[src/rtl/input_debouncer_pkg.sv]
// Shared definitions for the input debouncer: debounce state encoding,
// default parameter values and a counter-width helper.
package input_debouncer_pkg;

  // Debounce cell states: STABLE holds the accepted value, ARMING times a candidate.
  typedef enum logic {
    DB_STABLE = 1'b0,
    DB_ARMING = 1'b1
  } db_state_e;

  // 10 ms at 100 MHz for silicon; a short window for simulation.
  localparam int unsigned DB_CYCLES_SYN   = 1_000_000;
  localparam int unsigned DB_CYCLES_SIM   = 4;
  localparam int unsigned SYNC_STAGES_DEF = 2;
  localparam int unsigned IN_W_DEF        = 8;
  localparam int unsigned MOD_W_DEF       = 3;

  // Stability counter width; counts 0..DB_CYCLES-1, never wraps.
  function automatic int unsigned cnt_width(input int unsigned cycles);
    return (cycles < 2) ? 1 : $clog2(cycles);
  endfunction

endpackage

[src/rtl/input_debouncer_cell.sv]
// debounce_cell: accepts a new W-bit value only after it has been sampled
// unchanged for DB_CYCLES consecutive clocks; any bit moving restarts timing.
// Ports:
//   clk, reset   clock, synchronous active-high reset
//   i_sync       synchronised input word
//   o_q          accepted (debounced) word
//   o_changed    one-clock strobe on the edge o_q takes a new value
module debounce_cell
  import input_debouncer_pkg::*;
#(
  parameter int unsigned W         = 1,
  parameter int unsigned DB_CYCLES = DB_CYCLES_SYN
) (
  input  logic         clk,
  input  logic         reset,
  input  logic [W-1:0] i_sync,
  output logic [W-1:0] o_q,
  output logic         o_changed
);

  localparam int unsigned       CNT_W    = cnt_width(DB_CYCLES);
  localparam logic [CNT_W-1:0]  CNT_LAST = CNT_W'(DB_CYCLES - 1);

  db_state_e        r_state;
  logic [W-1:0]     r_cand;
  logic [W-1:0]     r_q;
  logic [CNT_W-1:0] r_cnt;
  logic             r_changed;

  // Debounce FSM; r_cnt holds how many consecutive samples matched r_cand.
  always_ff @(posedge clk) begin
    if (reset) begin
      r_state   <= DB_STABLE;
      r_cand    <= '0;
      r_q       <= '0;
      r_cnt     <= '0;
      r_changed <= 1'b0;
    end else begin
      r_changed <= 1'b0;
      case (r_state)
        DB_STABLE: begin
          if (i_sync != r_q) begin
            r_cand  <= i_sync;
            r_cnt   <= CNT_W'(1);
            r_state <= DB_ARMING;
          end else begin
            r_cnt <= '0;
          end
        end
        DB_ARMING: begin
          if (i_sync != r_cand) begin
            // Bounce or another bit moved: restart from this sample.
            r_cand <= i_sync;
            r_cnt  <= CNT_W'(1);
          end else if (r_cand == r_q) begin
            // Settled back on the accepted value: nothing to report.
            r_cnt   <= '0;
            r_state <= DB_STABLE;
          end else if (r_cnt == CNT_LAST) begin
            r_q       <= r_cand;
            r_cnt     <= '0;
            r_changed <= 1'b1;
            r_state   <= DB_STABLE;
          end else begin
            r_cnt <= r_cnt + CNT_W'(1);
          end
        end
        default: r_state <= DB_STABLE;
      endcase
    end
  end

  assign o_q       = r_q;
  assign o_changed = r_changed;

endmodule

[src/rtl/input_debouncer.sv]
// input_debouncer: synchronises and debounces the board push-button and the
// switch bank for control_1. The switch bank is debounced as one group so
// control_1 never sees a partially moved {switch, mod, in} word.
// Ports:
//   clk, reset           clock, synchronous active-high reset
//   btn_raw              raw push-button (async, bouncy)
//   switch_raw/mod_raw/in_raw  raw switch bank
//   on, on_pulse         debounced button level, rise strobe
//   switch, mod, in      debounced switch group
//   cfg_changed          strobe on each accepted switch-group update
module input_debouncer
  import input_debouncer_pkg::*;
#(
  parameter int unsigned SYNC_STAGES = SYNC_STAGES_DEF,
  parameter int unsigned DB_CYCLES   = DB_CYCLES_SYN,
  parameter int unsigned IN_W        = IN_W_DEF,
  parameter int unsigned MOD_W       = MOD_W_DEF
) (
  input  logic             clk,
  input  logic             reset,
  input  logic             btn_raw,
  input  logic             switch_raw,
  input  logic [MOD_W-1:0] mod_raw,
  input  logic [IN_W-1:0]  in_raw,
  output logic             on,
  output logic             on_pulse,
  output logic             switch,
  output logic [MOD_W-1:0] mod,
  output logic [IN_W-1:0]  in,
  output logic             cfg_changed
);

  localparam int unsigned G = 1 + MOD_W + IN_W;

  logic [SYNC_STAGES-1:0] r_btn_sync;
  logic [G-1:0]           r_grp_sync [SYNC_STAGES];

  logic                   w_btn_q;
  logic                   w_btn_changed;
  logic [G-1:0]           w_grp_q;
  logic                   w_grp_changed;

  // Synchroniser chains; the switch bank shares one bitwise chain.
  always_ff @(posedge clk) begin
    if (reset) begin
      r_btn_sync <= '0;
      for (int unsigned i = 0; i < SYNC_STAGES; i++) begin
        r_grp_sync[i] <= '0;
      end
    end else begin
      r_btn_sync    <= {r_btn_sync[SYNC_STAGES-2:0], btn_raw};
      r_grp_sync[0] <= {switch_raw, mod_raw, in_raw};
      for (int unsigned i = 1; i < SYNC_STAGES; i++) begin
        r_grp_sync[i] <= r_grp_sync[i-1];
      end
    end
  end

  debounce_cell #(
    .W         (1),
    .DB_CYCLES (DB_CYCLES)
  ) u_btn_db (
    .clk       (clk),
    .reset     (reset),
    .i_sync    (r_btn_sync[SYNC_STAGES-1]),
    .o_q       (w_btn_q),
    .o_changed (w_btn_changed)
  );

  debounce_cell #(
    .W         (G),
    .DB_CYCLES (DB_CYCLES)
  ) u_grp_db (
    .clk       (clk),
    .reset     (reset),
    .i_sync    (r_grp_sync[SYNC_STAGES-1]),
    .o_q       (w_grp_q),
    .o_changed (w_grp_changed)
  );

  // q was just loaded from the candidate, so changed & q marks a rise only.
  assign on                 = w_btn_q;
  assign on_pulse           = w_btn_changed & w_btn_q;
  assign {switch, mod, in}  = w_grp_q;
  assign cfg_changed        = w_grp_changed;

endmodule

[config.mk]
export PLATFORM = ihp-sg13g2
export DESIGN_NAME = input_debouncer
export DESIGN_NICKNAME = d
export VERILOG_FILES = /design/src/rtl/input_debouncer_pkg.sv /design/src/rtl/input_debouncer_cell.sv /design/src/rtl/input_debouncer.sv
export SDC_FILE = /design/constraint.sdc
export NUM_CORES = 1
export LEC_CHECK = 0
export BUFFER_PORTS_ARGS = -buffer_cell sg13g2_buf_2
export CAP_MARGIN = 25
export CORE_UTILIZATION = 39
export DETAILED_ROUTE_END_ITERATION = 7
export PLACE_DENSITY = 0.61
export SLEW_MARGIN = 5
export SYNTH_ARGS = -nofsm -noshare
export SYNTH_HDL_FRONTEND = slang
export SYNTH_SLANG_ARGS = --single-unit
[constraint.sdc]
create_clock -name clk -period 1.56 [get_ports clk]
set_clock_uncertainty 0.05 [all_clocks]
set_input_delay 0.156 -clock clk [delete_from_list [all_inputs] [get_ports clk]]
set_output_delay 0.156 -clock clk [all_outputs]
set_load 0.03 [all_outputs]
Yosys cells after proc, flatten, opt, wreduce, memory -nomap -nowiden

Memory sizes are Yosys's and may differ from the RTL's.
Cells that the tools add are included.

Flip-flop bits (word level): 72
Memory bits (writable): 24
Word-level logic and storage cells: 74
Memories kept: 1

Add/sub/neg operators: 2
Equality and inequality tests: 12
Muxes and demuxes: 33
Bitwise logic cells: 9
Reductions and logical operators: 6

Memories:

| name       | depth | width | read ports | clocked after memory_dff | wr ports | RTL line              | text |
|---|---|---|---|---|---|---|---|
| r_grp_sync | 2     | 12    | 2          | 0                        | 2        | input_debouncer.sv:36 | `logic [G-1:0] r_grp_sync [SYNC_STAGES];` |

Operator list:

| operator              | number |
|---|---|
| $mux 20               | 6 |
| $pmux 20 s2           | 2 |
| $mux 12               | 4 |
| $add 20x1->20 const B | 2 |
| $eq 20x20->1 const B  | 2 |
| $ne 12x12->1          | 2 |
| $pmux 12 s2           | 1 |
| $mux 1                | 17 |
| $eq 12x12->1          | 1 |
| $reduce_and 4->1      | 2 |
| $reduce_or 4->1       | 2 |
| $not 1->1             | 6 |
| $pmux 1 s2            | 3 |
| $ne 2x1->1 const B    | 2 |
| $ne 2x2->1 const B    | 2 |
| $reduce_and 2->1      | 2 |
| $ne 1x1->1            | 2 |
| $or 1x1->1            | 2 |
| $and 1x1->1           | 1 |
| $eq 1x1->1            | 1 |

Depth between registers and ports, before layout

Gate-level depths: netlist (run 1).

Word-level depth: 5
Gate-level depth with buffers: 8
Mapped depth without buffers: 5

Cells and area by module

From an unflattened synthesis (run 1), not the netlist that was laid out.

Cell total of the unflattened synthesis: 447
Area total of the unflattened synthesis: 8716.4 um2

Modules (own cells, without submodules):

| module                   | times used | cells an instance | area each (um2) | seq. area each (um2) |
|---|---|---|---|---|
| debounce_cell (u_grp_db) | 1          | 263               | 4699.3          | 2253.5 |
| debounce_cell (u_btn_db) | 1          | 127               | 2282.5          | 1175.7 |
| input_debouncer          | 1          | 57                | 1734.6          | 1273.7 |

Worst setup path after synthesis (run 1)

OpenSTA, ideal clock, no wires.

Path type: reg2reg
From: register u_grp_db.r_cand[1]
To: register u_grp_db.r_q[1] (netlist: u_grp_db.o_q[1])
Arrival: 1.198 ns
Required time: 1.388 ns
Slack: 0.190 ns
Cell stages (with the launch flop): 7
Path buffers: 1
Clock period less this slack: 1.370 ns
Cells stage by stage: dfrbpq_1 > xor2_1 > nor4_2 > nand4_1 > nor4_2 > buf_8 > mux2_1

Cells in the longest elaborated chain, start to end: 3

RTL lines:

| item                                                | RTL line                                               | text |
|---|---|---|
| start: declaration                                  | input_debouncer_cell.sv:25                             | `logic [W-1:0] r_cand;` |
| start signal: assignment                            | input_debouncer_cell.sv:43                             | `r_cand <= i_sync;` |
| start signal: assignment                            | input_debouncer_cell.sv:53                             | `r_cand <= i_sync;` |
| $ne 12x12->1 / $eq 12x12->1 (equally long branches) | input_debouncer_cell.sv:51, input_debouncer_cell.sv:55 |  |
| $not 1->1 (no source line)                          | --                                                     |  |
| $reduce_and 4->1 (no source line)                   | --                                                     |  |
| end signal: assignment                              | input_debouncer_cell.sv:60                             | `r_q <= r_cand;` |
| end: declaration                                    | input_debouncer_cell.sv:26                             | `logic [W-1:0] r_q;` |

Parallel ways exist; a longest one is shown, timed or not.
A chain may end at the register's enable or synchronous reset.

Final worst setup path (run 1)

From: register u_grp_db.r_cand[11]
To: register u_grp_db.r_cnt[15]

Cells in the longest elaborated chain, start to end: 4

RTL lines:

| item                   | RTL line                   | text |
|---|---|---|
| $eq 12x12->1           | input_debouncer_cell.sv:55 | `end else if (r_cand == r_q) begin` |
| $mux 20                | input_debouncer_cell.sv:55 |  |
| $mux 20 *              | input_debouncer_cell.sv:51 | `if (i_sync != r_cand) begin` |
| $pmux 20 s2 *          | input_debouncer_cell.sv:40 | `case (r_state)` |
| end signal: assignment | input_debouncer_cell.sv:65 | `r_cnt <= r_cnt + CNT_W'(1);` |
| end: declaration       | input_debouncer_cell.sv:27 | `logic [CNT_W-1:0] r_cnt;` |

Every way passes the cells marked *; elsewhere a longest branch is shown, timed or not.

==> out/results.ini, run 1 <==
[clock_network]
clk-insertion-delay-late_ns=0.30
ctsRootBufferMaster=buf_8
cts_tree=done
path_clk_slew_ns=0.03
clock-sinks=96
cts_buffer_depth=2
h-tree-depth=4
numCtsBuffers=17

[detailed_routing]
firstDrtPassIters=4
dr_wl_metal4_um=259
antenna_left=0
finalWirelength_mm=12.3
post_drt_wl_per_cell_um=19.3
routed_via_density=5.09
dr_wl_metal3_mm=5.21
vias=3244
drtIter0Drc=130
wl_metal2_mm=6.85
drc=0

[logic_synthesis]
yosysSeqAreaShare=0.554
yosysTopAreaCell=dfrbpq_1
ys.flop_type=dfrbpq_1
yosysUniqueCellTypes=29
synthTopCellsByArea=dfrbpq_1 (55%), xor2_1 (8.0%), nor2b_1 (5.8%)
ys.warnings.count=1
synth_top_area_frac=0.554
ys_ff_latch=96
synth_common_cells=dfrbpq_1 (96), nor2b_1 (54), nor2_1 (49)
syn_inst=456
synth_area_sq_um=8490
synth.most_common_cell=dfrbpq_1
synth.avg_cell_area_sq_um=18.6

[die]
io_pins=30
start_util=0.402
die_h_um=183
nWellTaps=0
fp-row-count=38
die-area_sq_um=33300
core_sq_um=21100
die_w_um=183

[power_and_ir_drop]
intPower_w=0.00502
swShare=0.142
switching_power_w=0.000835
power.share.sequential=0.582
combinationalPowerShare=0.037
vdd_drop_max_v=0.00932
power.leakage_nw=712
p_clk_frac=0.381
p_per_area_nw_per_um2=550

[place]
place_congestion=0.481
post-dp-hpwl_mm=9.33
postPlaceCellArea_sq_um=9560
dp_cells=600
port_buffers=29

[sta]
rsz0062_at_grt=true
final_hold_viol_count=0
finalSetupViolations=0
fmax_mhz=661
period_needed_ns=1.51
drv_fanout=1
tightest_slew_ns=0.360
fin_crit_sh=0.969
drv_slew=0
slew_headroom=0.856

[global_route]
use_metal3=0.0849
grt_max_degree=17
grt_pass1_wl_mm=20.5
antenna_found_initial=0
metal2_usage=0.133
use_metal4=0
grt_busiest_layer=Metal2
grtUsageTotal=0.0533
grt_pass1_vias=3464
grt.overflow.total=0

[cells_and_area]
drive_gt1_frac=0.111
diodes=0
areaGrowthSynthToFinish_pct=25.6
fin_util=0.505
fin_cells=637
final_area_sq_um=10700
nNetsFinal=654

[worst_setup_path]
rrSetupSlack_ns=0.05
critical_path.startpoint_type=register
worstSetupStartpoint=u_grp_db.r_cand[11]
reg2regPathDepth=9
path_cells=xor2_1, nor4_2, nand4_1, buf_2, buf_2, or4_1, buf_4, buf_8, nor2_1
critPathSlowestCell=or4_1
cpMostUsedCell=buf_2
cp.required_ns=1.67
endpoint=u_grp_db.r_cnt[15]
r2r_start=u_grp_db.r_cand[11]
r2r_end=u_grp_db.r_cnt[15]
slowest_delay_ns=0.22
cp_max_fo=7
cp-end-kind=register
timing_worst_setup_path_type=register to register
crit_arrival_ns=1.63

[job]
maxCapViolCount=0

[status]
status=complete, but fails checks
violations=max-fanout violations

[min_path]
hp-class=input pin to register

cells by family (layout without fill, tap and decap cells):
kind of cell / Yosys count / in the layout / synth area share
xor gates and xnor gates: 76 / 76 / 0.130
other: 1 / 96 / 0.000855
buffers and inverters: 34 / 120 / 0.0321
AOI/OAI and AO/OA: 33 / 33 / 0.0361
DFF: 96 / 96 / 0.554
muxes: 12 / 12 / 0.0257
and+or+nand+nor: 204 / 204 / 0.221
final cells by class:
type | count | area [sq um]
tie cells | 96 | 697
fillers | 1183 | 10400
inverters | 9 | 49.0
clock buffers | 17 | 749
repair buffers | 94 | 936
flip-flops and latches | 96 | 4710
multi-input cells | 325 | 3520
placed cells by master, fill, tap and decap left out, types with 22 or more instances in the layout:
master,n
nand2_1,23
buf_2,35
buf_1,41
nor2_1,46
nand3_1,22
xor2_1,47
xnor2_1,29
tiehi,96
dfrbpq_1,91
nor2b_1,54
through the flow:
| stage | setup slack [ns] | power [W] | hold WS, ns | setup TNS (ns) |
|---|---|---|---|---|
| 2_1_floorplan | 0.190 | 0.00357 | 0.196 | 0 |
| 3_3_place_gp | 0.0634 | 0.00362 | 0.198 | 0 |
| 3_5_place_dp | 0.0256 | 0.00362 | 0.198 | 0 |
| 4_1_cts | 0.0267 | 0.00591 | 0.111 | 0 |
| 5_1_grt | -0.0569 | 0.00605 | 0.136 | -0.593 |
| 6_report | 0.0479 | 0.00586 | 0.135 | 0 |
repair_timing:
item,4_1_cts,5_1_grt
setup buffers,1,6
hold buffers,13,0
resized for setup,0,16
endpoints found under the setup margin,2,27
pin swaps,1,6
endpoints found under the hold margin,13,0
power groups by stage:
stage | Combinational, W | Sequential [W] | Clock, W
global placement | 0.000184 | 0.00344 | 0
detailed placement | 0.000185 | 0.00344 | 0
global route | 0.000243 | 0.00341 | 0.00239
finish | 0.000216 | 0.00341 | 0.00223
CTS | 0.000206 | 0.00341 | 0.00229
floorplan | 0.000138 | 0.00343 | 0
critical path: cells and delay by family, from the launching register on:
kind	cells	cell delay (ns)
DFF	1	0.20
xor gates and xnor gates	1	0.12
and+or+nand+nor	4	0.63
buffers and inverters	4	0.40
flip-flops by register name, summed over array words and instances, names as in the netlist:
signal              flops
r_grp_sync             24
u_btn_db.r_cnt         20
u_btn_db.o_changed      1
u_grp_db.r_cnt         20
u_grp_db.o_q           12
u_btn_db.r_cand         1
u_grp_db.o_changed      1
u_grp_db.r_cand        12
u_grp_db.r_state        1
u_btn_db.r_state        1
u_btn_db.o_q            1
r_btn_sync              2
routing by layer:
metal   up-vias  part of all wire
Metal5        -                 0
Metal4        0             0.021
Metal3       35              0.42
Metal2     1353              0.56
Metal1     1856                 -
how the worst min path moves through the flow:
stage | startpoint | endpoint | cells after the start
floorplan | btn_raw | r_btn_sync[0] | 1
global placement | r_btn_sync[0] | r_btn_sync[1] | 1
detailed placement | r_grp_sync[0][2] | r_grp_sync[0][14] | 1
CTS | reset | u_btn_db.r_cnt[5] | 4
global route | reset | u_btn_db.o_changed | 4
finish | reset | u_btn_db.r_cnt[5] | 4
Power figures use the tool's default switching activity.
==> inputs of run 2 (changes only) <==
--- a/config.mk
+++ b/config.mk
@@ -5,11 +5,13 @@
 export SDC_FILE = /design/constraint.sdc
 export NUM_CORES = 1
 export LEC_CHECK = 0
+export ABC_AREA = 1
+export ABC_CLOCK_PERIOD_IN_PS = 1300
 export BUFFER_PORTS_ARGS = -buffer_cell sg13g2_buf_2
 export CAP_MARGIN = 25
 export CORE_UTILIZATION = 39
 export DETAILED_ROUTE_END_ITERATION = 7
-export PLACE_DENSITY = 0.61
+export PLACE_DENSITY = 0.63
 export SLEW_MARGIN = 5
 export SYNTH_ARGS = -nofsm -noshare
 export SYNTH_HDL_FRONTEND = slang
==> constraint.sdc (replaced) <==
create_clock -name clk -period 1.3 [get_ports clk]
set_clock_uncertainty 0.05 [all_clocks]
set_input_delay 0.13 -clock clk [delete_from_list [all_inputs] [get_ports clk]]
set_output_delay 0.13 -clock clk [all_outputs]
set_load 0.03 [all_outputs]
==> run 2 against run 1 <==
The flow finishes with violations (max-fanout violations, negative setup slack). Maximum frequency down 3.2%. Highest routed layer unchanged. First-iteration DRC count up 19%. Global-route usage up 1.1 points. Sequential power up 22%. Cell area up 11%. Synthesized cell count up 2.2%. Area after synthesis down 6.3%. Worst setup slack worse by 0.31 ns. Flip-flop and latch count unchanged. Via count up 20%. Clock power up 27%. Final cell count up 24%.
==> out/results.ini, run 2 <==
[sta]
fmax_mhz=640
finalSetupViolations=53
fin_crit_sh=1.20
slew_headroom=0.921
drv_fanout=1
timing.hold.ws_ns=0.0910
period_needed_ns=1.56
drv_slew=0
tightest_slew_ns=0.199
final_hold_viol_count=0
rsz0062_at_grt=true
setup_ws_ns=-0.262

[logic_synthesis]
yosysSeqAreaShare=0.591
synth.most_common_cell=dfrbpq_1
yosysTopAreaCell=dfrbpq_1
synth_common_cells=dfrbpq_1 (96), inv_1 (57), nor2_1 (49)
ys_ff_latch=96
synth_area_sq_um=7960
ys.warnings.count=1
ys.flop_type=dfrbpq_1
synth_mux_area_frac=0
synth_simple_gate_area_frac=0.232
synth_xor_area_frac=0.0383
synth_compound_area_frac=0.0855
synthTopCellsByArea=dfrbpq_1 (59%), nor2_1 (4.5%), inv_1 (3.9%)
syn_inst=466
yosysUniqueCellTypes=27
synth_comb_area_leader=simple AND/OR/NAND/NOR gates
synth.avg_cell_area_sq_um=17.1
synth_top_area_frac=0.591

[cells_and_area]
drive_gt1_frac=0.215
diodes=0
final_common_cell=buf_1
largest_reg_flops=24
reg_top3=r_grp_sync: 24 flops, u_btn_db.r_cnt: 20 flops, u_grp_db.r_cnt: 20 flops
final_cell_mix=buf_1 (142), tiehi (96), dfrbpq_1 (84)
areaGrowthSynthToFinish_pct=49.0
regMostFlops=r_grp_sync
nNetsFinal=791
final_area_sq_um=11900

[min_path]
hp-class=input pin to register
hold_start=reset
holdPathEnd=r_grp_sync[0][23]
hold_depth=3

[detailed_routing]
routed_via_density=4.93
firstDrtPassIters=4
antenna_left=0
drtIter0Drc=155
drc=0
finalWirelength_mm=14.4
post_drt_wl_per_cell_um=18.2
vias=3882

[worst_setup_path]
crit_arrival_ns=1.68
r2r_end=u_btn_db.r_cnt[19]
path_cells=nand2_2, nor3_2, nand4_1, nor3_2, nand3_1, nor3_2, nand3_1, nor3_2, nand2_2, nand2b_1, nor2b_2
timing_worst_setup_path_type=register to register
cp-end-kind=register
cp.required_ns=1.42
cp_max_fo=5
rrSetupSlack_ns=-0.26
cpMostUsedCell=nor3_2
critical_path.startpoint_type=register
path_delay_family=simple AND/OR/NAND/NOR gates
reg2regPathDepth=11
critPathBufInv=0
r2r_start=u_btn_db.r_cnt[0]
slowest_delay_ns=0.19
critPathSlowestCell=dfrbpq_2

[global_route]
grt_max_degree=17
grtUsageTotal=0.0640
grt_pass1_vias=3972
grt.overflow.total=0
antenna_found_initial=0
grt_pass1_wl_mm=23.2

[clock_network]
path_clk_slew_ns=0.03
clk-insertion-delay-late_ns=0.30
clock-sinks=96
ctsRootBufferMaster=buf_8
cts_buffer_depth=2
cts_tree=done
numCtsBuffers=17
h-tree-depth=4

[die]
io_pins=30
core_sq_um=19900
fp-row-count=37
nWellTaps=0
start_util=0.399
die_h_um=178
die-area_sq_um=31600
die_w_um=178

[job]
maxCapViolCount=0

[power_and_ir_drop]
power.leakage_nw=586
p_per_area_nw_per_um2=641
vdd_drop_max_v=0.00760

[status]
violations=max-fanout violations, negative setup slack
status=complete, but fails checks

[place]
postPlaceCellArea_sq_um=9830
place_ws_ns=-0.265
place_congestion=0.479
post-dp-hpwl_mm=10.1
port_buffers=29

run 2: cell count changes in the layout (fill, tap and decap cells not counted), moves of 24 or more:
cell	previous run	this run
buf_1	41	142
inv_1	9	47
xor2_1	47	16
nor2b_1	54	28
nor3_2	1	25
xnor2_1	29	5
run 2: worst max path at each step:
stage | start | to | slack [ns] | cells past startpoint
after floorplan | u_grp_db.r_cnt[0] | u_grp_db.r_cnt[19] | -0.32 | 11
after global placement | u_btn_db.r_cnt[0] | u_btn_db.r_cnt[18] | -0.17 | 11
after detailed placement | u_grp_db.r_cnt[0] | u_grp_db.r_cnt[19] | -0.27 | 11
after CTS | u_btn_db.r_cnt[0] | u_btn_db.r_cnt[19] | -0.26 | 11
after global routing | u_btn_db.r_cnt[0] | u_btn_db.r_cnt[19] | -0.44 | 11
final | u_btn_db.r_cnt[0] | u_btn_db.r_cnt[19] | -0.26 | 11
run 2: worst register-to-register path, stage delays in order (launching register included):
cell and delay, ns:
dfrbpq_2 0.19, nand2_2 0.06, nor3_2 0.08, nand4_1 0.17, nor3_2 0.12, nand3_1 0.13, nor3_2 0.10, nand3_1 0.15
nor3_2 0.17, nand2_2 0.08, nand2b_1 0.05, nor2b_2 0.10
run 2: cell type report:
cell class,instances,area (sq um)
fillers,1049,8080
repair buffers,210,2150
inverters,57,336
tie cells,96,697
clock buffers,30,844
flip-flops and latches,96,4720
multi-input cells,298,3110
run 2: power breakdown:
part / internal, W / switching, W / total [W]
logic: 0.000313 / 0.000282 / 0.000595
registers: 0.00413 / 0.0000414 / 0.00417
clock network: 0.00195 / 0.000887 / 0.00284
run 2: routing by layer:
layer   wire length [um]  track usage
Metal5                 0            0
Metal4               368      0.00171
Metal3              5980       0.0964
Metal2              8010        0.165
run 2: timing repair:
item	CTS	global route
setup buffers	46	15
hold endpoints to repair	13	0
hold buffers	13	0
resized for setup	68	39
endpoints found under the setup margin	53	64
pin swaps	18	20
run 2: cells by family (layout without fill, tap and decap cells):
kind of cell,Yosys count,in the layout
buf+inv,71,297
xor+xnor,21,21
other cells,1,96
compound gates,72,72
simple gates,205,205
flops,96,96
run 2: metrics by stage:
stage | power (W) | TNS, ns | util | cells
detailed placement | 0.00461 | -8.48 | 0.493 | 699
CTS | 0.00761 | -8.49 | 0.585 | 783
floorplan | 0.00446 | -2.70 | - | 561
global route | 0.00783 | -15.75 | 0.595 | 787
global placement | 0.00460 | -6.29 | 0.493 | 699
finish | 0.00760 | -7.50 | 0.595 | 787
==> inputs of run 3 (changes only) <==
--- a/config.mk
+++ b/config.mk
@@ -11,6 +11,7 @@
 export CAP_MARGIN = 25
 export CORE_UTILIZATION = 39
 export DETAILED_ROUTE_END_ITERATION = 7
+export GPL_TIMING_DRIVEN = 0
 export PLACE_DENSITY = 0.63
 export SLEW_MARGIN = 5
 export SYNTH_ARGS = -nofsm -noshare
==> run 3 against run 2 <==
The run still ends with max-fanout violations, negative setup slack unresolved. Worst setup slack got worse by 0.071 ns. Clock-buffer cell count is the same. Non-clock buffer count down 42. Flip-flop and latch count is the same. First-iteration DRC count increased by 32%. Register-to-register slack got worse by 0.07 ns. Combinational power up 17%. Maximum frequency fell by 4.4%. Sequential power is essentially flat. Via count is 0.10% higher. Largest power group unchanged.
==> out/results.ini, run 3 (same netlist as run 2, synthesis figures left out) <==
[status]
status=complete, but fails checks
violations=max-fanout violations, negative setup slack

[die]
start_util=0.399
die_w_um=178
nWellTaps=0
die_h_um=178
fp-row-count=37
die-area_sq_um=31600
io_pins=30
core_sq_um=19900

[detailed_routing]
antenna_left=0
post_drt_wl_per_cell_um=20.1
vias=3886
routed_via_density=5.22
wl_metal2_mm=8.24
drtIter0Drc=205
finalWirelength_mm=15.0
dr_wl_metal4_um=470
firstDrtPassIters=4
drc=0
dr_wl_metal3_mm=6.27

[worst_setup_path]
reg2regPathDepth=15
rrSetupSlack_ns=-0.33
cp_max_fo=3
cp.required_ns=1.42
critPathBufInv=7
r2r_end=u_btn_db.r_cnt[12]
crit_arrival_ns=1.75
worstSetupStartpoint=u_btn_db.r_cnt[0]
slowest_delay_ns=0.19
path_delay_family=simple AND/OR/NAND/NOR gates
r2r_start=u_btn_db.r_cnt[0]
critPathSlowestCell=dfrbpq_2
cp-end-kind=register
timing_worst_setup_path_type=register to register
critical_path_cell_count=15
path_cells=nand2_2, nor3_2, nand4_1, nor3_2, nand3_1, buf_1, buf_1, buf_1, buf_1, buf_1, buf_1, buf_2, nor2_2, nor2_1, nor3_2
cpMostUsedCell=buf_1
critical_path.startpoint_type=register

[power_and_ir_drop]
vdd_drop_max_v=0.0103
p_per_area_nw_per_um2=654
power.leakage_nw=601
p_total_w=0.00771

[sta]
period_needed_ns=1.63
final_hold_viol_count=0
finalSetupViolations=59
drv_fanout=1
drv_slew=0
fmax_mhz=612
setup_ws_ns=-0.333
slew_headroom=0.915
fin_crit_sh=1.26
rsz0062_at_grt=true
tightest_slew_ns=0.214

[cells_and_area]
nNetsFinal=749
final_common_cell=buf_1
diodes=0
final_cell_mix=buf_1 (103), tiehi (96), dfrbpq_1 (80)
regMostFlops=r_grp_sync
largest_reg_flops=24
reg_top3=r_grp_sync: 24 flops, u_btn_db.r_cnt: 20 flops, u_grp_db.r_cnt: 20 flops
areaGrowthSynthToFinish_pct=48.2
drive_gt1_frac=0.243

[clock_network]
cts_tree=done
ctsRootBufferMaster=buf_8
clk-insertion-delay-late_ns=0.29
path_clk_slew_ns=0.03
clock-sinks=96
cts_buffer_depth=2
numCtsBuffers=17
h-tree-depth=4

[place]
post-dp-hpwl_mm=9.71
place_congestion=0.479
port_buffers=28
place_ws_ns=-0.613

[global_route]
antenna_found_initial=0
grt.overflow.total=0
grt_max_degree=17
grt_pass1_vias=3885
grt_pass1_wl_mm=24.2
grtUsageTotal=0.0665

[min_path]
hold_start=reset
hold_depth=3
holdPathEnd=u_grp_db.r_cnt[0]
hp-class=input pin to register

[job]
maxCapViolCount=0

==> run 3: changes by cell type in the layout (fill, tap and decap cells not counted), moves of 4 or more <==
cell	change
dfrbpq_2	+4
buf_8	-7
dfrbpq_1	-4
inv_2	+5
buf_2	-5
inv_1	-6
buf_1	-39
buf_16	+9
==> run 3: worst min-delay path: cells and delay by family <==
kind	cells	cell delay [ns]
buf+inv	2	0.22
compound gates	1	0.03
==> run 3: worst max-delay path by stage <==
stage | endpoint
floorplan | u_grp_db.r_cnt[19]
global placement | u_grp_db.r_cnt[19]
detailed placement | u_grp_db.r_cnt[19]
CTS | u_grp_db.r_cnt[19]
global route | u_btn_db.r_cnt[19]
finish | u_btn_db.r_cnt[12]
==> run 3: timing repair <==
action	4_1_cts	5_1_grt
setup buffers	142	35
cloned	0	0
setup endpoints to repair	63	67
hold buffers	13	0
hold endpoints to repair	13	0
resized for setup	107	49
pin swaps	34	35
==> run 3: report_power, final <==
group,internal (W),switching [W]
combinational,0.000389,0.000309
clock,0.00195,0.000879
sequential,0.00413,0.0000527
==> run 3: cell type report <==
type	instances	area (sq um)
plain buffers	13	252
clock buffers	30	844
fillers	1015	8140
inverters	57	350
multi-input cells	298	3110
flip-flops and latches	96	4730
tie cells	96	697
repair buffers	155	1810
==> run 3: through the flow <==
stage / util / cells / setup TNS, ns / area (sq um) / hold WS, ns
4_1_cts: 0.580 / 742 / -15.44 / 11600 / 0.0693
5_1_grt: 0.592 / 745 / -20.35 / 11800 / 0.0880
2_1_floorplan: - / 561 / -2.70 / 8710 / 0.170
3_3_place_gp: 0.450 / 589 / -16.76 / 8970 / 0.198
6_report: 0.592 / 745 / -12.88 / 11800 / 0.0748
3_5_place_dp: 0.454 / 601 / -25.36 / 9060 / 0.199
==> run 3: layer usage <==
metal,vias to the layer above,share of wire,GRT usage
Metal2,1715,0.55,0.170
Metal4,0,0.031,0.00171
Metal1,2059,-,-
Metal5,-,0,0
Metal3,112,0.42,0.102
